The PDK used here is ASAP7 with modified .lib files: the timing, capacitance and power values were changed, while the .lef, .gds and wire RC files are unchanged. All results below are for the modified .lib, and differ from what the original PDK gives.

File: config.mk
export PLATFORM = asap7
export DESIGN_NAME = vote_collector_flat
export DESIGN_NICKNAME = d
export VERILOG_FILES = /design/src/rtl/vote_collector_if.sv /design/src/rtl/vote_collector.sv /design/src/flat_wrapper.sv
export SDC_FILE = /design/constraint.sdc
export NUM_CORES = 1
export LEC_CHECK = 0
export ABC_AREA = 1
export BUFFER_PORTS_ARGS = -buffer_cell BUFx2_ASAP7_75t_R
export CORE_MARGIN = 0.75
export CORE_UTILIZATION = 58
export CORNER = TC
export CTS_CLUSTER_DIAMETER = 15
export DETAILED_ROUTE_END_ITERATION = 7
export PLACE_DENSITY = 0.88
export REMOVE_ABC_BUFFERS = 1
export SYNTH_ARGS = -nofsm -noshare
export SYNTH_HDL_FRONTEND = slang
export SYNTH_SLANG_ARGS = --single-unit
export TC_NLDM_LIB_FILES = /design/modified/asap7sc7p5t_AO_RVT_TT_nldm_211120.lib /design/modified/asap7sc7p5t_INVBUF_RVT_TT_nldm_220122.lib /design/modified/asap7sc7p5t_OA_RVT_TT_nldm_211120.lib /design/modified/asap7sc7p5t_SIMPLE_RVT_TT_nldm_211120.lib /design/modified/asap7sc7p5t_SEQ_RVT_TT_nldm_220123.lib
export TNS_END_PERCENT = 10
File: constraint.sdc
# times in ps, capacitances in fF
create_clock -name clk -period 330 [get_ports clk]
set_input_delay 16.5 -clock clk [delete_from_list [all_inputs] [get_ports clk]]
set_output_delay 16.5 -clock clk [all_outputs]
set_load 1 [all_outputs]
File: src/rtl/vote_collector_if.sv
// vote_collector_if: ballot collection and presentation signals between voters, collector and decoder
interface vote_collector_if;
    logic       open_i;
    logic [3:0] vote_valid_i;
    logic [3:0] vote_val_i;
    logic [3:0] ballot_o;
    logic       ballot_valid_o;
    logic       ballot_ready_i;
    logic [3:0] voted_o;
    logic       busy_o;
    logic       timeout_o;

    modport slave (
        input  open_i, vote_valid_i, vote_val_i, ballot_ready_i,
        output ballot_o, ballot_valid_o, voted_o, busy_o, timeout_o
    );

    modport master (
        output open_i, vote_valid_i, vote_val_i, ballot_ready_i,
        input  ballot_o, ballot_valid_o, voted_o, busy_o, timeout_o
    );
endinterface

File: src/rtl/vote_collector.sv
// vote_collector: collects four yes/no ballots per round and presents them with valid/ready
module vote_collector #(
    parameter int TIMEOUT_CYCLES = 1000,
    parameter int TW             = 16
) (
    input  logic              clk,
    input  logic              rst_n,
    vote_collector_if.slave   bus
);
    localparam logic [1:0] IDLE    = 2'd0;
    localparam logic [1:0] COLLECT = 2'd1;
    localparam logic [1:0] PRESENT = 2'd2;
    localparam logic [TW-1:0] LAST = TW'(TIMEOUT_CYCLES - 1);

    logic [1:0]    r_state;
    logic [3:0]    r_ballot;
    logic [3:0]    r_voted;
    logic [TW-1:0] r_timer;
    logic          r_timeout;
    logic [3:0]    w_accept;
    logic [3:0]    w_voted_nx;
    logic [3:0]    w_ballot_nx;

    // first strobe per voter wins; later strobes from a voted voter are dropped
    always_comb begin
        w_accept    = bus.vote_valid_i & ~r_voted;
        w_voted_nx  = r_voted | w_accept;
        w_ballot_nx = (r_ballot & ~w_accept) | (bus.vote_val_i & w_accept);
    end

    // round FSM: open in IDLE, gather votes until all voted or timer expires, hold until accepted
    always_ff @(posedge clk or negedge rst_n) begin
        if (!rst_n) begin
            r_state   <= IDLE;
            r_ballot  <= '0;
            r_voted   <= '0;
            r_timer   <= '0;
            r_timeout <= 1'b0;
        end else begin
            case (r_state)
                IDLE: begin
                    if (bus.open_i) begin
                        r_state   <= COLLECT;
                        r_ballot  <= '0;
                        r_voted   <= '0;
                        r_timer   <= '0;
                        r_timeout <= 1'b0;
                    end
                end
                COLLECT: begin
                    r_ballot <= w_ballot_nx;
                    r_voted  <= w_voted_nx;
                    r_timer  <= r_timer + TW'(1);
                    if (&w_voted_nx) begin
                        r_state   <= PRESENT;
                        r_timeout <= 1'b0;
                    end else if (r_timer == LAST) begin
                        r_state   <= PRESENT;
                        r_timeout <= 1'b1;
                    end
                end
                PRESENT: begin
                    if (bus.ballot_ready_i) r_state <= IDLE;
                end
                default: r_state <= IDLE;
            endcase
        end
    end

    assign bus.ballot_o       = r_ballot;
    assign bus.voted_o        = r_voted;
    assign bus.timeout_o      = r_timeout;
    assign bus.ballot_valid_o = (r_state == PRESENT);
    assign bus.busy_o         = (r_state != IDLE);
endmodule

File: src/flat_wrapper.sv
// flat-port wrapper written by rule: the top's interface ports become plain ports
module vote_collector_flat 
#(
    parameter int TIMEOUT_CYCLES = 1000,
    parameter int TW             = 16
)
  (clk, rst_n, bus_open_i, bus_vote_valid_i, bus_vote_val_i, bus_ballot_ready_i, bus_ballot_o, bus_ballot_valid_o, bus_voted_o, bus_busy_o, bus_timeout_o);
  vote_collector_if bus_i ();
  input  logic clk;
  input  logic rst_n;
  input wire logic [$bits(bus_i.open_i)-1:0] bus_open_i;
  input wire logic [$bits(bus_i.vote_valid_i)-1:0] bus_vote_valid_i;
  input wire logic [$bits(bus_i.vote_val_i)-1:0] bus_vote_val_i;
  input wire logic [$bits(bus_i.ballot_ready_i)-1:0] bus_ballot_ready_i;
  output wire logic [$bits(bus_i.ballot_o)-1:0] bus_ballot_o;
  output wire logic [$bits(bus_i.ballot_valid_o)-1:0] bus_ballot_valid_o;
  output wire logic [$bits(bus_i.voted_o)-1:0] bus_voted_o;
  output wire logic [$bits(bus_i.busy_o)-1:0] bus_busy_o;
  output wire logic [$bits(bus_i.timeout_o)-1:0] bus_timeout_o;
  assign bus_i.open_i = bus_open_i;
  assign bus_i.vote_valid_i = bus_vote_valid_i;
  assign bus_i.vote_val_i = bus_vote_val_i;
  assign bus_i.ballot_ready_i = bus_ballot_ready_i;
  assign bus_ballot_o = bus_i.ballot_o;
  assign bus_ballot_valid_o = bus_i.ballot_valid_o;
  assign bus_voted_o = bus_i.voted_o;
  assign bus_busy_o = bus_i.busy_o;
  assign bus_timeout_o = bus_i.timeout_o;
  vote_collector #(.TIMEOUT_CYCLES(TIMEOUT_CYCLES), .TW(TW)) u_core (.clk(clk), .rst_n(rst_n), .bus(bus_i));
endmodule
File: asap7_excerpts/config.mk
# Excerpt of asap7/config.mk
# A value set with ?= is a default, which the design's own settings replace.
export DONT_USE_CELLS          = *x1p*_ASAP7* *xp*_ASAP7*
export DONT_USE_CELLS          += SDF* ICG*
export MIN_ROUTING_LAYER       ?= M2
export MIN_CLK_ROUTING_LAYER   ?= M4
export MAX_ROUTING_LAYER       ?= M7
File: asap7_excerpts/tech.lef
# Excerpt of asap7/lef/asap7_tech_1x_201209.lef
LAYER M1
  TYPE ROUTING ;
  DIRECTION VERTICAL ;
  PITCH 0.036 ;
  WIDTH 0.018 ;
END M1
LAYER M2
  TYPE ROUTING ;
  DIRECTION HORIZONTAL ;
  WIDTH 0.018 ;
  PITCH 0.045 0.036 ;
END M2
LAYER M3
  TYPE ROUTING ;
  DIRECTION VERTICAL ;
  PITCH 0.036 ;
  WIDTH 0.018 ;
END M3
LAYER M4
  TYPE ROUTING ;
  DIRECTION HORIZONTAL ;
  PITCH 0.048 ;
  WIDTH 0.024 ;
END M4
LAYER M5
  TYPE ROUTING ;
  DIRECTION VERTICAL ;
  PITCH 0.048 ;
  WIDTH 0.024 ;
END M5
LAYER M6
  TYPE ROUTING ;
  DIRECTION HORIZONTAL ;
  PITCH 0.064 ;
  WIDTH 0.032 ;
END M6
LAYER M7
  TYPE ROUTING ;
  DIRECTION VERTICAL ;
  PITCH 0.064 ;
  WIDTH 0.032 ;
  TYPE ROUTING ;
  DIRECTION VERTICAL ;
END M7
# Excerpt of asap7/lef/asap7sc7p5t_28_R_1x_220121a.lef
SITE asap7sc7p5t
  CLASS CORE ;
  SIZE 0.054 BY 0.270 ;
END asap7sc7p5t
File: asap7_excerpts/setRC.tcl
# Excerpt of asap7/setRC.tcl
# kohm/um and fF/um, for estimates until the routed wires are extracted.
set_layer_rc -layer M2 -resistance 4.62311E-02 -capacitance 1.84542E-01
set_layer_rc -layer M3 -resistance 3.63251E-02 -capacitance 1.53955E-01
set_layer_rc -layer M4 -resistance 2.03083E-02 -capacitance 1.89434E-01
set_layer_rc -layer M5 -resistance 1.93005E-02 -capacitance 1.71593E-01
set_layer_rc -layer M6 -resistance 1.18619E-02 -capacitance 1.76146E-01
set_layer_rc -layer M7 -resistance 1.25311E-02 -capacitance 1.47030E-01
set_wire_rc -signal -resistance 3.23151E-02 -capacitance 1.73323E-01
set_wire_rc -clock -resistance 5.13971E-02 -capacitance 1.44549E-01
File: asap7_excerpts/modified/cells.lib
/* modified .lib (not the original values) */
/* Excerpt of the modified library that the flow read. Cells: for some kinds of gate, the type with
   the most total area after synthesis of run 1. It also covers part of the worst setup path after
   synthesis of run 1. Some of that path's arcs have their delay table, with only the index points
   near the path's slews and loads. Further tables are examples, with their first few index points
   only. Units and nominal conditions, the same in each file, are given once. Everything else is
   left out. */
/* /design/modified/asap7sc7p5t_AO_RVT_TT_nldm_211120.lib (modified) */
library (asap7sc7p5t_AO_RVT_TT_nldm_211120) {
  delay_model : table_lookup;
  capacitive_load_unit (1,ff);
  leakage_power_unit : "1pW";
  time_unit : "1ps";
  voltage_unit : "1V";
  input_threshold_pct_fall : 50;
  input_threshold_pct_rise : 50;
  nom_voltage : 0.7;
  output_threshold_pct_fall : 50;
  output_threshold_pct_rise : 50;
  slew_lower_threshold_pct_fall : 10;
  slew_lower_threshold_pct_rise : 10;
  slew_upper_threshold_pct_fall : 90;
  slew_upper_threshold_pct_rise : 90;
  lu_table_template (delay_template_7x7_x1) {
    variable_1 : input_net_transition;
    variable_2 : total_output_net_capacitance;
  }
  cell (AO21x1_ASAP7_75t_R) {
    area : 0.08748;
    leakage_power () {
      value : 89.7864;
    }
    pin (Y) {
      direction : output;
      function : "(A1 * A2) + (B)";
      max_capacitance : 46.08;
      timing () {
        related_pin : "A1";
        timing_sense : positive_unate;
        timing_type : combinational;
        cell_rise (delay_template_7x7_x1) {
          index_1 ("5, 10");
          index_2 ("0.72, 1.44, 2.88");
          values ( \
            "15.8188, 18.9236, 24.5654", \
            "16.8699, 19.9732, 25.6098" \
          );
        }
      }
    }
    pin (A1) {
      direction : input;
      capacitance : 0.683911;
    }
    pin (A2) {
      direction : input;
      capacitance : 0.701125;
    }
    pin (B) {
      direction : input;
      capacitance : 0.702007;
    }
  }
}
/* /design/modified/asap7sc7p5t_INVBUF_RVT_TT_nldm_220122.lib (modified) */
library (asap7sc7p5t_INVBUF_RVT_TT_nldm_211120) {
  lu_table_template (delay_template_7x7_x1) {
    variable_1 : input_net_transition;
    variable_2 : total_output_net_capacitance;
  }
  cell (BUFx3_ASAP7_75t_R) {
    area : 0.08748;
    leakage_power () {
      value : 85.9471;
    }
    pin (Y) {
      direction : output;
      function : "A";
      max_capacitance : 92.16;
      timing () {
        related_pin : "A";
        timing_sense : positive_unate;
        timing_type : combinational;
        cell_rise (delay_template_7x7_x1) {
          index_1 ("5, 10");
          index_2 ("1.44, 2.88");
          values ( \
            "14.2624, 16.501", \
            "15.9104, 18.1379" \
          );
        }
      }
    }
    pin (A) {
      direction : input;
      capacitance : 0.711437;
    }
  }
  cell (INVx1_ASAP7_75t_R) {
    area : 0.04374;
    leakage_power () {
      value : 39.9039;
    }
    pin (Y) {
      direction : output;
      function : "!A";
      max_capacitance : 46.08;
      timing () {
        related_pin : "A";
        timing_sense : negative_unate;
        timing_type : combinational;
        cell_rise (delay_template_7x7_x1) {
          index_1 ("5, 10, 20");
          index_2 ("0.72, 1.44");
          values ( \
            "6.21643, 8.85712", \
            "7.82942, 10.4543", \
            "10.4339, 13.7417" \
          );
        }
      }
    }
    pin (A) {
      direction : input;
      capacitance : 0.564134;
    }
  }
}
/* /design/modified/asap7sc7p5t_OA_RVT_TT_nldm_211120.lib (modified) */
library (asap7sc7p5t_OA_RVT_TT_nldm_211120) {
  lu_table_template (delay_template_7x7_x1) {
    variable_1 : input_net_transition;
    variable_2 : total_output_net_capacitance;
  }
  power_lut_template (power_template_7x7_x1) {
    variable_1 : input_transition_time;
    variable_2 : total_output_net_capacitance;
  }
  cell (OA21x2_ASAP7_75t_R) {
    area : 0.10206;
    pin (Y) {
      direction : output;
      function : "(A1 * B) + (A2 * B)";
      max_capacitance : 92.16;
      timing () {
        related_pin : "A1";
        timing_sense : positive_unate;
        timing_type : combinational;
        cell_fall (delay_template_7x7_x1) {
          index_1 ("20, 40");
          index_2 ("1.44, 2.88");
          values ( \
            "23.2179, 26.135", \
            "27.0806, 30.0179" \
          );
        }
      }
    }
    pin (A1) {
      direction : input;
      capacitance : 0.488122;
    }
    pin (A2) {
      direction : input;
      capacitance : 0.514704;
    }
    pin (B) {
      direction : input;
      capacitance : 0.503936;
    }
  }
  cell (OAI21x1_ASAP7_75t_R) {
    area : 0.11664;
    leakage_power () {
      value : 74.2451;
    }
    pin (Y) {
      direction : output;
      function : "(!A1 * !A2) + (!B)";
      max_capacitance : 46.08;
      timing () {
        related_pin : "A2";
        timing_sense : negative_unate;
        timing_type : combinational;
        cell_rise (delay_template_7x7_x1) {
          index_1 ("10, 20, 40");
          index_2 ("0.72, 1.44, 2.88");
          values ( \
            "9.82036, 12.2093, 16.9539", \
            "11.893, 14.4553, 19.1991", \
            "14.9276, 17.986, 23.443" \
          );
        }
      }
      internal_power () {
        related_pin : "B";
        when : "(!A1 * A2)";
        rise_power (power_template_7x7_x1) {
          index_1 ("5, 10");
          index_2 ("0.72, 1.44");
          values ( \
            "0.357017, 0.360851", \
            "0.346618, 0.353562" \
          );
        }
      }
    }
    pin (A1) {
      direction : input;
      capacitance : 0.978912;
    }
    pin (A2) {
      direction : input;
      capacitance : 0.838197;
    }
    pin (B) {
      direction : input;
      capacitance : 1.10061;
    }
  }
}
/* /design/modified/asap7sc7p5t_SIMPLE_RVT_TT_nldm_211120.lib (modified) */
library (asap7sc7p5t_SIMPLE_RVT_TT_nldm_211120) {
  lu_table_template (delay_template_7x7_x1) {
    variable_1 : input_net_transition;
    variable_2 : total_output_net_capacitance;
  }
  power_lut_template (power_template_7x7_x1) {
    variable_1 : input_transition_time;
    variable_2 : total_output_net_capacitance;
  }
  cell (AND2x2_ASAP7_75t_R) {
    area : 0.08748;
    leakage_power () {
      value : 79.3866;
    }
    pin (Y) {
      direction : output;
      function : "(A * B)";
      max_capacitance : 92.16;
      timing () {
        related_pin : "A";
        timing_sense : positive_unate;
        timing_type : combinational;
        cell_rise (delay_template_7x7_x1) {
          index_1 ("5, 10, 20");
          index_2 ("1.44, 2.88");
          values ( \
            "22.9573, 27.1906", \
            "24.3883, 28.6088", \
            "27.1157, 31.329" \
          );
        }
      }
    }
    pin (A) {
      direction : input;
      capacitance : 0.449493;
    }
    pin (B) {
      direction : input;
      capacitance : 0.489479;
    }
  }
  cell (NAND2x1_ASAP7_75t_R) {
    area : 0.08748;
    leakage_power () {
      value : 42.8807;
    }
    pin (Y) {
      direction : output;
      function : "(!A) + (!B)";
      max_capacitance : 46.08;
      internal_power () {
        related_pin : "B";
        rise_power (power_template_7x7_x1) {
          index_1 ("5, 10");
          index_2 ("0.72, 1.44");
          values ( \
            "0.345133, 0.358862", \
            "0.331555, 0.342312" \
          );
        }
      }
    }
    pin (A) {
      direction : input;
      capacitance : 0.861459;
    }
    pin (B) {
      direction : input;
      capacitance : 0.861588;
    }
  }
  cell (NAND3x2_ASAP7_75t_R) {
    area : 0.2916;
    pin (Y) {
      direction : output;
      function : "(!A) + (!B) + (!C)";
      max_capacitance : 92.16;
      timing () {
        related_pin : "C";
        timing_sense : negative_unate;
        timing_type : combinational;
        cell_rise (delay_template_7x7_x1) {
          index_1 ("20, 40");
          index_2 ("2.88, 5.76");
          values ( \
            "19.674, 24.9092", \
            "26.1378, 31.4008" \
          );
        }
      }
    }
    pin (A) {
      direction : input;
      capacitance : 2.30014;
    }
    pin (B) {
      direction : input;
      capacitance : 2.2484;
    }
    pin (C) {
      direction : input;
      capacitance : 2.07466;
    }
  }
  cell (NOR2x1_ASAP7_75t_R) {
    area : 0.08748;
    leakage_power () {
      value : 36.9283;
    }
    pin (Y) {
      direction : output;
      function : "(!A * !B)";
      max_capacitance : 46.08;
    }
    pin (A) {
      direction : input;
      capacitance : 0.86117;
    }
    pin (B) {
      direction : input;
      capacitance : 0.874775;
    }
  }
  cell (NOR2x2_ASAP7_75t_R) {
    area : 0.1458;
    pin (Y) {
      direction : output;
      function : "(!A * !B)";
      max_capacitance : 92.16;
      timing () {
        related_pin : "A";
        timing_sense : negative_unate;
        timing_type : combinational;
        cell_fall (delay_template_7x7_x1) {
          index_1 ("20, 40, 80");
          index_2 ("1.44, 2.88, 5.76, 11.52");
          values ( \
            "15.081, 18.2329, 23.6046, 34.0952", \
            "20.0388, 24.3204, 31.0731, 41.9486", \
            "26.9552, 32.482, 41.8867, 56.3871" \
          );
        }
      }
      timing () {
        related_pin : "B";
        timing_sense : negative_unate;
        timing_type : combinational;
        cell_fall (delay_template_7x7_x1) {
          index_1 ("20, 40, 80");
          index_2 ("1.44, 2.88, 5.76");
          values ( \
            "13.1022, 16.589, 22.2184", \
            "17.1141, 21.9131, 29.2405", \
            "22.5954, 29.0202, 39.165" \
          );
        }
      }
    }
    pin (A) {
      direction : input;
      capacitance : 1.66048;
    }
    pin (B) {
      direction : input;
      capacitance : 1.76371;
    }
  }
  cell (OR2x2_ASAP7_75t_R) {
    area : 0.08748;
    leakage_power () {
      value : 111.138;
    }
    pin (Y) {
      direction : output;
      function : "(A) + (B)";
      max_capacitance : 92.16;
      timing () {
        related_pin : "A";
        timing_sense : positive_unate;
        timing_type : combinational;
        cell_rise (delay_template_7x7_x1) {
          index_1 ("5, 10");
          index_2 ("1.44, 2.88");
          values ( \
            "22.615, 26.7387", \
            "24.7714, 28.9145" \
          );
        }
      }
    }
    pin (A) {
      direction : input;
      capacitance : 0.648598;
    }
    pin (B) {
      direction : input;
      capacitance : 0.666578;
    }
  }
  cell (TIEHIx1_ASAP7_75t_R) {
    area : 0.04374;
    leakage_power () {
      value : 0.780381;
    }
    pin (H) {
      direction : output;
      function : "1";
    }
  }
  cell (XOR2x2_ASAP7_75t_R) {
    area : 0.16038;
    leakage_power () {
      value : 174.685;
    }
    pin (Y) {
      direction : output;
      function : "(A * !B) + (!A * B)";
      max_capacitance : 92.16;
      timing () {
        related_pin : "A";
        timing_sense : positive_unate;
        timing_type : combinational;
        when : "!B";
        cell_rise (delay_template_7x7_x1) {
          index_1 ("5, 10");
          index_2 ("1.44, 2.88, 5.76");
          values ( \
            "21.2775, 24.8861, 31.0706", \
            "22.3918, 25.9979, 32.1823" \
          );
        }
      }
    }
    pin (A) {
      direction : input;
      capacitance : 0.874795;
    }
    pin (B) {
      direction : input;
      capacitance : 0.923429;
    }
  }
}
/* /design/modified/asap7sc7p5t_SEQ_RVT_TT_nldm_220123.lib (modified) */
library (asap7sc7p5t_SEQ_RVT_TT_nldm_220123) {
  lu_table_template (delay_template_7x7) {
    variable_1 : input_net_transition;
    variable_2 : total_output_net_capacitance;
  }
  power_lut_template (passive_power_template_7x1) {
    variable_1 : input_transition_time;
  }
  cell (DFFASRHQNx1_ASAP7_75t_R) {
    area : 0.37908;
    leakage_power () {
      value : 242.386;
    }
    pin (QN) {
      direction : output;
      function : "IQN";
      max_capacitance : 46.08;
      timing () {
        related_pin : "CLK";
        timing_sense : non_unate;
        timing_type : rising_edge;
        cell_rise (delay_template_7x7) {
          index_1 ("5, 10");
          index_2 ("1.44, 2.88, 5.76, 11.52");
          values ( \
            "60.4257, 69.5517, 84.6463, 110.624", \
            "62.2693, 71.4015, 86.4971, 112.475" \
          );
        }
      }
    }
    pin (CLK) {
      direction : input;
      capacitance : 0.416609;
      internal_power () {
        when : "(!D * !RESETN * !SETN * !QN)";
        rise_power (passive_power_template_7x1) {
          index_1 ("5, 10");
          values ( \
            "0.435233, 0.430496" \
          );
        }
      }
    }
    pin (D) {
      direction : input;
      capacitance : 0.505511;
    }
    pin (RESETN) {
      direction : input;
      capacitance : 0.665811;
    }
    pin (SETN) {
      direction : input;
      capacitance : 0.971505;
    }
    ff (IQN,IQNN) {
      clear : "!SETN";
      clocked_on : "CLK";
      next_state : "!D";
      preset : "!RESETN";
    }
  }
}
(results with the modified .lib)
[Use of the excerpt's cells after synthesis of run 1]
Cells by type
  DFFASRHQNx1: count 27, area 10.235 µm²
  NAND2x1: count 39, area 3.412 µm²
  OAI21x1: count 23, area 2.683 µm²
  NOR2x1: count 22, area 1.925 µm²
  INVx1: count 34, area 1.487 µm²
  NOR2x2: count 8, area 1.166 µm²
  AO21x1: count 11, area 0.962 µm²
  OA21x2: count 5, area 0.510 µm²
  AND2x2: count 4, area 0.350 µm²
  NAND3x2: count 1, area 0.292 µm²
  BUFx3: count 2, area 0.175 µm²
  OR2x2: count 2, area 0.175 µm²
  XOR2x2: count 1, area 0.160 µm²
  TIEHIx1: count 1, area 0.044 µm²
  types not in the excerpt (15): count 35, area 4.636 µm²
  total: count 215, area 28.212 µm²

[Slew, load and delay along the worst setup path after synthesis of run 1]
No wires, ideal clock.
Start of the path
  path type: reg2reg
  clock arrival at the launching flip-flop: 0.0 ps
Arcs
  DFFASRHQNx1: pins CLK to QN, edge in and out rise to rise, slew at the input 0.0 ps, output load 5.24 fF, cell delay 80.1 ps, output arrival 80.1 ps
  NOR2x2: pins A to Y, edge in and out rise to fall, slew at the input 63.1 ps, output load 4.75 fF, cell delay 34.4 ps, output arrival 114.5 ps
  NAND3x2: pins C to Y, edge in and out fall to rise, slew at the input 36.6 ps, output load 3.48 fF, cell delay 26.1 ps, output arrival 140.6 ps
  NOR2x2: pins B to Y, edge in and out rise to fall, slew at the input 28.4 ps, output load 2.74 fF, cell delay 18.4 ps, output arrival 159.0 ps
  OA21x2: pins A1 to Y, edge in and out fall to fall, slew at the input 27.0 ps, output load 2.60 fF, cell delay 26.9 ps, output arrival 185.9 ps
  OAI21x1: pins A2 to Y, edge in and out fall to rise, slew at the input 13.0 ps, output load 0.51 fF, cell delay 9.7 ps, output arrival 195.7 ps
At the end point
  arrival time: 195.7 ps
  data required time: 300.5 ps
  path slack: 104.8 ps

(results with the modified .lib)
==> metrics, run 1 <==
fill count=around 250; flops & latches, synth=27; setup TNS=0 ps; main area contributors after synthesis=DFFASRHQNx1, NAND2x1, OAI21x1; NetSw=about 180 µW; RSZ-0062 raised after global routing=false; ys async rst share=1.00; Top Usage Layer GRT=M2; Iter 0 DRT Violations=63; Area after DPL=between 30 and 40 µm²; Crit Path Max Fanout=5; Leak=around 13 nW; first-pass GRT wire length=approximately 870 µm; post-place setup slack=approximately 91 ps; GP Congestion=~0.54; CP Data Required Time=between 300 and 400 ps; cell area after synthesis=28.2 µm²; Period minus WS final=243 ps; fraction of power spent switching nets=0.361; via count=around 2000; share of layout cells above drive strength 1=0.281; Rel. slew slack=0.683; # setup viols final=0; Synth Warn #=1; R2R Setup Slk=~87 ps; DRT Wirelength=498 µm; post-synth top area cell=DFFASRHQNx1; CTS tree=built; Starting Density=0.600; Commonest cells post-synth=NAND2x1, INVx1, DFFASRHQNx1; power per cell area=between 10000 and 15000 nW/µm²; WL/cell=1.49 µm; Syn Inst Count=approximately 220; M3 Resource Use GR=0.205; clock sinks=27; count leader, synth=NAND2x1; final non-filler cell total=~340; vias in the first global route=2023; HPWL after DPL=363 µm; Ports=23; Std-Cell Rows=25; top_reg_cell synth=DFFASRHQNx1; skew final=just under 5 ps; post-DR vias/cell=around 6; CP Capture Type=flop; Clock Path Buffers=2; count of final hold-check violations=0; PnR worst setup slack=between 80 and 90 ps; GR Layer Usage M2=0.227; DRC=0; DRT Pass-1 Iters=3; Core Box Area=47.0 µm²; worst path arrival time=approximately 270 ps; input/output buffers=22; Final Cycle Share=0.736; largest net degree at the start of global routing=28; Clock power frac=0.095; Slew Limit Fails=0; Clock Latency Late Sink=between 40 and 50 ps; Netlist cell types=29; total gr overflow=0; H-tree Lvls=1; Area growth syn-to-layout=20.2%; part of the power in registers=0.388; Tot GR Track Use=0.0986; die height=approximately 8.5 µm; Peak VDD IR=3.82 mV; Worst-path clk slew=approximately 42 ps; Crit Path Class=reg -> reg; fin util=0.721; worst slew pin tran=approximately 100 ps; DIE AREA=between 70 and 80 µm²; final instance area=~34 µm²; type of origin of the critical path=flop; cell internal pwr=between 300 and 400 µW; Synth top area share=0.363; cts bufs inserted=3; # diodes=0; sequential share of the synthesized area=0.363; Logic pwr share=0.517; HP Class=in -> reg; post-route ant nets=0; Max Cap Viol=0; outcome=finished clean; Die X=approximately 8.5 µm; syn_area_per_cell=~0.13 µm²; M4 usage=0.0149; Final nets=just under 300; Placed Cells incl. Taps=between 300 and 400; Fmax=approximately 4100 MHz; Root Buffer=BUFx2
==> power groups by stage <==
stage / Clock [mW] / Sequential [mW] / Combinational [mW]
global route: 0.0517 / 0.198 / 0.274
CTS: 0.0494 / 0.196 / 0.259
floorplan: 0 / 0.198 / 0.184
detailed placement: 0 / 0.201 / 0.236
global placement: 0 / 0.200 / 0.235
finish: 0.0479 / 0.196 / 0.261
==> worst paths after layout <==
check | startpoint | end | depth (start not counted)
max in group asynchronous | rst_n | u_core.r_timer[7] | 4
setup / recovery | u_core.r_timer[4] | u_core.r_timer[7] | 5
min in group asynchronous | rst_n | u_core.r_timer[4] | 4
hold / removal | bus_open_i | u_core.r_timer[9] | 5
setup reg to reg | u_core.r_timer[4] | u_core.r_timer[7] | 5
hold reg to reg | u_core.bus.timeout_o | u_core.bus.timeout_o | 3
==> kinds of logic after synthesis <==
| family | Yosys count | synth area share |
|---|---|---|
| AND/OR/NAND/NOR | 96 | 0.365 |
| AO/OA/AOI/OAI | 47 | 0.184 |
| buffers and inverters | 43 | 0.0806 |
| flip-flops | 27 | 0.363 |
| XOR/XNOR | 1 | 0.00568 |
| other | 1 | 0.00155 |
==> repair_timing <==
item	in CTS	in global routing
hold endpoints to repair	35	0
hold buffers	22	0
gates resized for setup	0	0
setup buffers	0	0
==> critical path: stages, from the launching register on <==
cell	delay, ps
DFFASRHQNx1	96
NOR2x2	37
NAND3x2	28
NOR2x2	20
OA21x2	28
OAI21x1	11
==> area by class of cell <==
class	count	area, µm²	share of cell area
Multi-Input combinational cell	144	15.7	0.462
Sequential cell	27	10.2	0.302
Timing Repair Buffer	45	3.30	0.0972
Inverter	38	1.76	0.0520
Tap cell	50	1.46	0.0430
Tie cell	27	1.18	0.0348
Clock buffer	3	0.219	0.00645
Clock inverter	1	0.0875	0.00258
==> per-layer routing <==
layer  up-vias  routed length (µm)
M7           -                   0
M6           0                   0
M5           0                  23
M4          27                  41
M3         103                 253
M2        1082                 179
M1         781                   -
==> layout by cell type (no fill, tap or decap), types with 5 or more instances in the layout <==
| master | synthesis | routed |
|---|---|---|
| INVx1 | 34 | 34 |
| NAND3x1 | 9 | 9 |
| TIEHIx1 | 1 | 27 |
| DFFASRHQNx1 | 27 | 27 |
| OAI21x1 | 23 | 23 |
| NOR2x1 | 22 | 22 |
| NOR2x2 | 8 | 8 |
| BUFx2 | 1 | 47 |
| AO21x1 | 11 | 11 |
| OA21x2 | 5 | 5 |
| NAND2x1 | 39 | 39 |
==> state kept, by name, indices dropped and copies added (netlist names) <==
signal	cells
u_core.r_timer	16
u_core.r_state	2
u_core.bus.timeout_o	1
u_core.bus.voted_o	4
u_core.bus.ballot_o	4
==> per-stage QoR <==
step / hold slack, ps / power, mW
after global placement: 32.3 / 0.435
after CTS: 0.246 / 0.504
after global routing: 1.26 / 0.524
final: 1.98 / 0.505
after detailed placement: 32.5 / 0.437
after floorplan: -6.14 / 0.381
(Power assumes the default switching activity.)
==> run 2, diff against run 1 <==
CORE_UTILIZATION = 53   (was 58)
PLACE_DENSITY = 0.85   (was 0.88)
clock period = 195 ps   (was 330 ps; I/O delays follow)
(results with the modified .lib)
==> run 2 against run 1 <==
  * The flow now finishes with violations (setup timing)
  * Cell count increased by 10%
  * Via count grew 8.2%
  * Register-to-register slack lost 110 ps
  * Sequential power is 66% higher
  * Clock-buffer cell count unchanged
  * Routed wire length grew 13%
  * Critical path type unchanged
  * Global-route usage rose by 0.070 points
  * Setup slack lost 110 ps
  * First-iteration DRC count shrank 44%
  * Worst hold slack got worse by 0.14 ps
  * Clock skew rose by 1.5 ps
==> metrics, run 2 (synthesis results as in run 1) <==
outcome=finished with violations (was finished clean); violated checks=setup timing; count of final hold-check violations=0 (unchanged); Die X=8.80 µm (was 8.47 µm); kind of cell adding the most delay to the critical path=flip-flops (unchanged); DRT Pass-1 Iters=2 (was 3); Max Cap Viol=0 (unchanged); Worst-path clk slew=46 ps (was 42 ps); clock sinks=27 (unchanged); Iter 0 DRT Violations=35 (was 63); PnR worst setup slack=-25.0 ps (was 87.3 ps); cts bufs inserted=3 (unchanged); Final Cycle Share=1.13 (was 0.736); Period minus WS final=220 ps (was 243 ps); worst path arrival time=260 ps (was 271 ps); first-pass GRT wire length=959 µm (was 871 µm); WL/cell=1.52 µm (was 1.49 µm); Sequential Area=10.2 µm² (unchanged); skew final=6.44 ps (was 4.97 ps); Starting Density=0.555 (was 0.600); post-place setup slack=-20.0 ps (was 90.7 ps); CP Data Required Time=235 ps (was 359 ps); Crit Path Max Fanout=4 (was 5); Rel. slew slack=0.681 (was 0.683); CP Capture Type=flop (unchanged); fin util=0.738 (was 0.721); CTS tree=built (unchanged); H-tree Lvls=1 (unchanged); Crit Path Class=reg -> reg (unchanged); Buffers & Inverters on Critical Path=1 (was 0); max reg flops=16 (unchanged); multi-input logic area=16.0 µm² (was 15.7 µm²); GP Congestion=0.527 (was 0.543); die height=8.80 µm (was 8.47 µm); post-DR vias/cell=5.83 (was 5.95); most common cell after layout, fill and taps aside=BUFx2 (unchanged); type of origin of the critical path=flop (unchanged); Placed Cells incl. Taps=338 (was 309); HPWL after DPL=417 µm (was 363 µm); Root Buffer=BUFx2 (unchanged); Std-Cell Rows=26 (was 25); Fmax=4550 MHz (was 4120 MHz); Leak=15.8 nW (was 13.2 nW); Core Box Area=50.8 µm² (was 47.0 µm²); via count=2156 (was 1993); share of layout cells above drive strength 1=0.362 (was 0.281); crit path max-delay cell type=DFFASRHQNx1 (unchanged); commonest non-fill, non-tap cells in the layout=BUFx2, NAND2x1, INVx1 (unchanged); CP peak stage delay=87 ps (was 96 ps); Peak VDD IR=8.13 mV (was 3.82 mV); Slew Limit Fails=0 (unchanged); DIE AREA=77.4 µm² (was 71.8 µm²); vias in the first global route=2172 (was 2023); RSZ-0062 raised after global routing=true (was false); DRC=0 (unchanged); R2R Setup Slk=-25 ps (was 87 ps); register with the most flip-flops=u_core.r_timer (unchanged); power per cell area=27100 nW/µm² (was 14900 nW/µm²); Clock Path Buffers=2 (unchanged); largest net degree at the start of global routing=28 (unchanged); fill count=219 (was 249); final non-filler cell total=370 (was 335); worst slew pin tran=102 ps (was 101 ps); Tot GR Track Use=0.0993 (was 0.0986); Ports=23 (unchanged); total gr overflow=0 (unchanged); # diodes=0 (unchanged); # setup viols final=26 (was 0); CP cell instances=INVx1, NAND2x2, NOR2x1, AND3x1, AO21x1 (was NOR2x2, NAND3x2, NOR2x2, OA21x2, OAI21x1); post-route ant nets=0 (unchanged); DRT Wirelength=564 µm (was 498 µm); HP Class=in -> reg (unchanged); Final nets=331 (was 298); Clock Latency Late Sink=51 ps (was 49 ps); Area growth syn-to-layout=32.8% (was 20.2%); input/output buffers=22 (unchanged)
## run 2: stage by stage
stage | power, mW | hold slack (ps) | setup TNS [ps] | cell area, µm²
3_5_place_dp | 0.885 | 25.7 | -195 | 34.8
4_1_cts | 0.994 | 1.26 | -354 | 37.1
6_report | 1.02 | 1.83 | -393 | 37.5
5_1_grt | 1.05 | 1.21 | -571 | 37.5
3_3_place_gp | 0.877 | 26.2 | -110 | 34.8
2_1_floorplan | 0.645 | -12.9 | -646 | 28.8
## run 2: final cells by class
cell class	count	share of cell area
clock inverter	1	0.00233
tap	52	0.0405
tie	27	0.0315
sequential	27	0.273
clock buffer	3	0.00584
timing repair buffer	78	0.174
inverter	38	0.0475
multi-input combinational	144	0.426
## run 2: path summary, 6_finish.rpt
| path | start | end | cells past startpoint |
|---|---|---|---|
| setup / recovery | u_core.r_timer[0] | u_core.r_timer[3] | 5 |
| hold / removal | bus_open_i | u_core.r_state[0] | 5 |
| setup reg to reg | u_core.r_timer[0] | u_core.r_timer[3] | 5 |
| hold reg to reg | u_core.bus.ballot_o[2] | u_core.bus.ballot_o[2] | 1 |
| max in group asynchronous | rst_n | u_core.bus.ballot_o[3] | 4 |
| min in group asynchronous | rst_n | u_core.bus.voted_o[2] | 4 |
## run 2: power breakdown
group	switching, mW	internal, mW
Sequential	0.0401	0.285
Combinational	0.247	0.360
Clock	0.0518	0.0319
## run 2: worst register-to-register path: cells and delay by family (launching register included)
kind	cells	stage delay [ps]
AOI/OAI and AO/OA	1	17
and+or+nand+nor	3	78
buffers and inverters	1	27
DFF	1	87
## run 2: metal layers
layer  up-vias  track usage  routed length [µm]
M7           -            0                   0
M6           0            0                   0
M5           0       0.0304                  21
M4          24       0.0193                  55
M3         135        0.222                 305
M2        1150        0.207                 182
M1         847            -                   -
## run 2: timing repair
action                                  in CTS  in global routing
setup buffers                                1                  1
resized for setup                            4                  4
pin swaps                                    5                  4
hold buffers                                26                  0
hold endpoints to repair                    36                  0
endpoints found under the setup margin      24                 28
==> run 3, diff against run 2 <==
CORE_ASPECT_RATIO = 1.4   (was not set)
SKIP_CTS_REPAIR_TIMING = 1   (was not set)
(results with the modified .lib)
==> run 3 against run 2 <==
  * The flow still finishes with violations (setup timing)
  * Combinational power decreased by 4.1%
  * Total power fell by 3.0%
  * Routed wire length shrank 3.9%
  * Critical endpoint is now bus_ballot_valid_o
  * Largest cell class unchanged
==> metrics, run 3 (synthesis results as in run 1) <==
outcome=finished with violations (unchanged); violated checks=setup timing (unchanged); skew final=4.50 ps (was 6.44 ps); count of final hold-check violations=0 (unchanged); FF-to-FF Start=u_core.r_timer[1] (was u_core.r_timer[0]); Sequential Area=10.2 µm² (unchanged); Crit Path Max Fanout=3 (was 4); CP Capture Type=primary output (was flop); Buffers & Inverters on Critical Path=4 (was 1); via count=2128 (was 2156); Leak=15.8 nW (about the same); # setup viols final=21 (was 26); worst hold slack=1.99 ps (was 1.83 ps); post-route ant nets=0 (unchanged); H-tree Lvls=1 (unchanged); worst path arrival time=209 ps (was 260 ps); first-pass GRT wire length=873 µm (was 959 µm); cts bufs inserted=3 (unchanged); crit path max-delay cell type=DFFASRHQNx1 (unchanged); commonest non-fill, non-tap cells in the layout=BUFx2, NAND2x1, INVx1 (unchanged); DIE AREA=77.7 µm² (was 77.4 µm²); Clock Latency Late Sink=47 ps (was 51 ps); Die X=7.67 µm (was 8.80 µm); worst slew pin tran=106 ps (was 102 ps); Final Cycle Share=1.12 (was 1.13); most common cell after layout, fill and taps aside=BUFx2 (unchanged); largest net degree at the start of global routing=28 (unchanged); Root Buffer=BUFx2 (unchanged); multi-input logic area=15.8 µm² (was 16.0 µm²); register with the most flip-flops=u_core.r_timer (unchanged); PnR worst setup slack=-23.2 ps (was -25.0 ps); Clock Path Buffers=2 (unchanged); DRC=0 (unchanged); DRT Wirelength=542 µm (was 564 µm); Slew Limit Fails=0 (unchanged); HPWL after DPL=407 µm (was 417 µm); vias in the first global route=2052 (was 2172); input/output buffers=22 (unchanged); CP cell instances=BUFx3, INVx2, BUFx3, NOR2x1, BUFx3 (was INVx1, NAND2x2, NOR2x1, AND3x1, AO21x1); share of layout cells above drive strength 1=0.371 (was 0.362); Rel. slew slack=0.667 (was 0.681); Iter 0 DRT Violations=20 (was 35); HP Class=in -> reg (unchanged); WP depth=5 (unchanged); Max Cap Viol=0 (unchanged); die height=10.1 µm (was 8.80 µm); Ports=23 (unchanged); Crit Path Class=reg -> out (was reg -> reg); Final nets=331 (unchanged); Fmax=4580 MHz (was 4550 MHz); CTS tree=built (unchanged); Reg2Reg Depth=6 (was 5); Starting Density=0.548 (was 0.555); Std-Cell Rows=31 (was 26); Worst-path clk slew=41 ps (was 46 ps); CP Launch Point=u_core.r_state[0] (was u_core.r_timer[0]); CP peak stage delay=80 ps (was 87 ps); worst hold path depth=5 (unchanged); hold path start=bus_vote_valid_i[3] (was bus_open_i); kind of cell adding the most delay to the critical path=flip-flops (unchanged); DRT Pass-1 Iters=2 (unchanged); RSZ-0062 raised after global routing=true (unchanged); Period minus WS final=218 ps (was 220 ps); setup TNS=-269 ps (was -393 ps); # diodes=0 (unchanged); CP Data Required Time=185 ps (was 235 ps); post-DR vias/cell=5.60 (was 5.83); type of origin of the critical path=flop (unchanged); WL/cell=1.43 µm (was 1.52 µm); Tot GR Track Use=0.0892 (was 0.0993); total gr overflow=0 (unchanged); Core Box Area=51.5 µm² (was 50.8 µm²); Area growth syn-to-layout=33.4% (was 32.8%); Peak VDD IR=6.17 mV (was 8.13 mV); clock sinks=27 (unchanged); CP dominant cell by count=BUFx3; fill count=239 (was 219); power per cell area=26200 nW/µm² (was 27100 nW/µm²); max reg flops=16 (unchanged); GP Congestion=0.520 (was 0.527)
==> run 3: through the flow <==
stage	worst slack (ps)	power, mW	area, µm²	std cells	utilization
2_1_floorplan	-66.3	0.645	28.8	236	-
5_1_grt	-30.9	1.01	37.6	380	0.730
4_1_cts	-27.7	0.947	35.6	356	0.691
3_5_place_dp	-19.2	0.876	35.3	352	0.686
6_report	-23.2	0.986	37.6	380	0.730
3_3_place_gp	-10.1	0.872	35.3	352	0.686
==> run 3: worst paths after layout <==
kind	end	slack (ps)
max	bus_ballot_valid_o	-23
min	u_core.bus.ballot_o[3]	2
max reg2reg	u_core.r_timer[13]	-21
min reg2reg	u_core.bus.ballot_o[3]	60
max in group asynchronous	u_core.bus.voted_o[2]	152
min in group asynchronous	u_core.r_timer[5]	8
==> run 3: worst min-delay path, stage by stage <==
cell and delay [ps]:
BUFx2 14, BUFx2 17, NAND2x1 9, AO21x1 18, OAI22x1 7
==> run 3: layer usage <==
metal | GRT usage | wire length [µm]
M6 | 0 | 0
M4 | 0.0142 | 35
M2 | 0.170 | 167
M3 | 0.220 | 331
M5 | 0.0211 | 7
M7 | 0 | 0
==> run 3: cell type report <==
| class | count | area share |
|---|---|---|
| multi-input combinational | 144 | 0.421 |
| sequential | 27 | 0.272 |
| timing repair buffer | 78 | 0.172 |
| inverter | 38 | 0.0484 |
| tap | 62 | 0.0480 |
| tie | 27 | 0.0314 |
| clock buffer | 3 | 0.00581 |
| clock inverter | 1 | 0.00116 |
==> run 3: report_power, final <==
part           internal [mW]  switching (mW)  total (mW)  leakage [nW]
Sequential             0.285          0.0416       0.327          3.46
Combinational          0.340           0.244       0.583          12.2
Clock                 0.0290          0.0469      0.0759         0.106
Total                  0.654           0.332       0.986          15.8
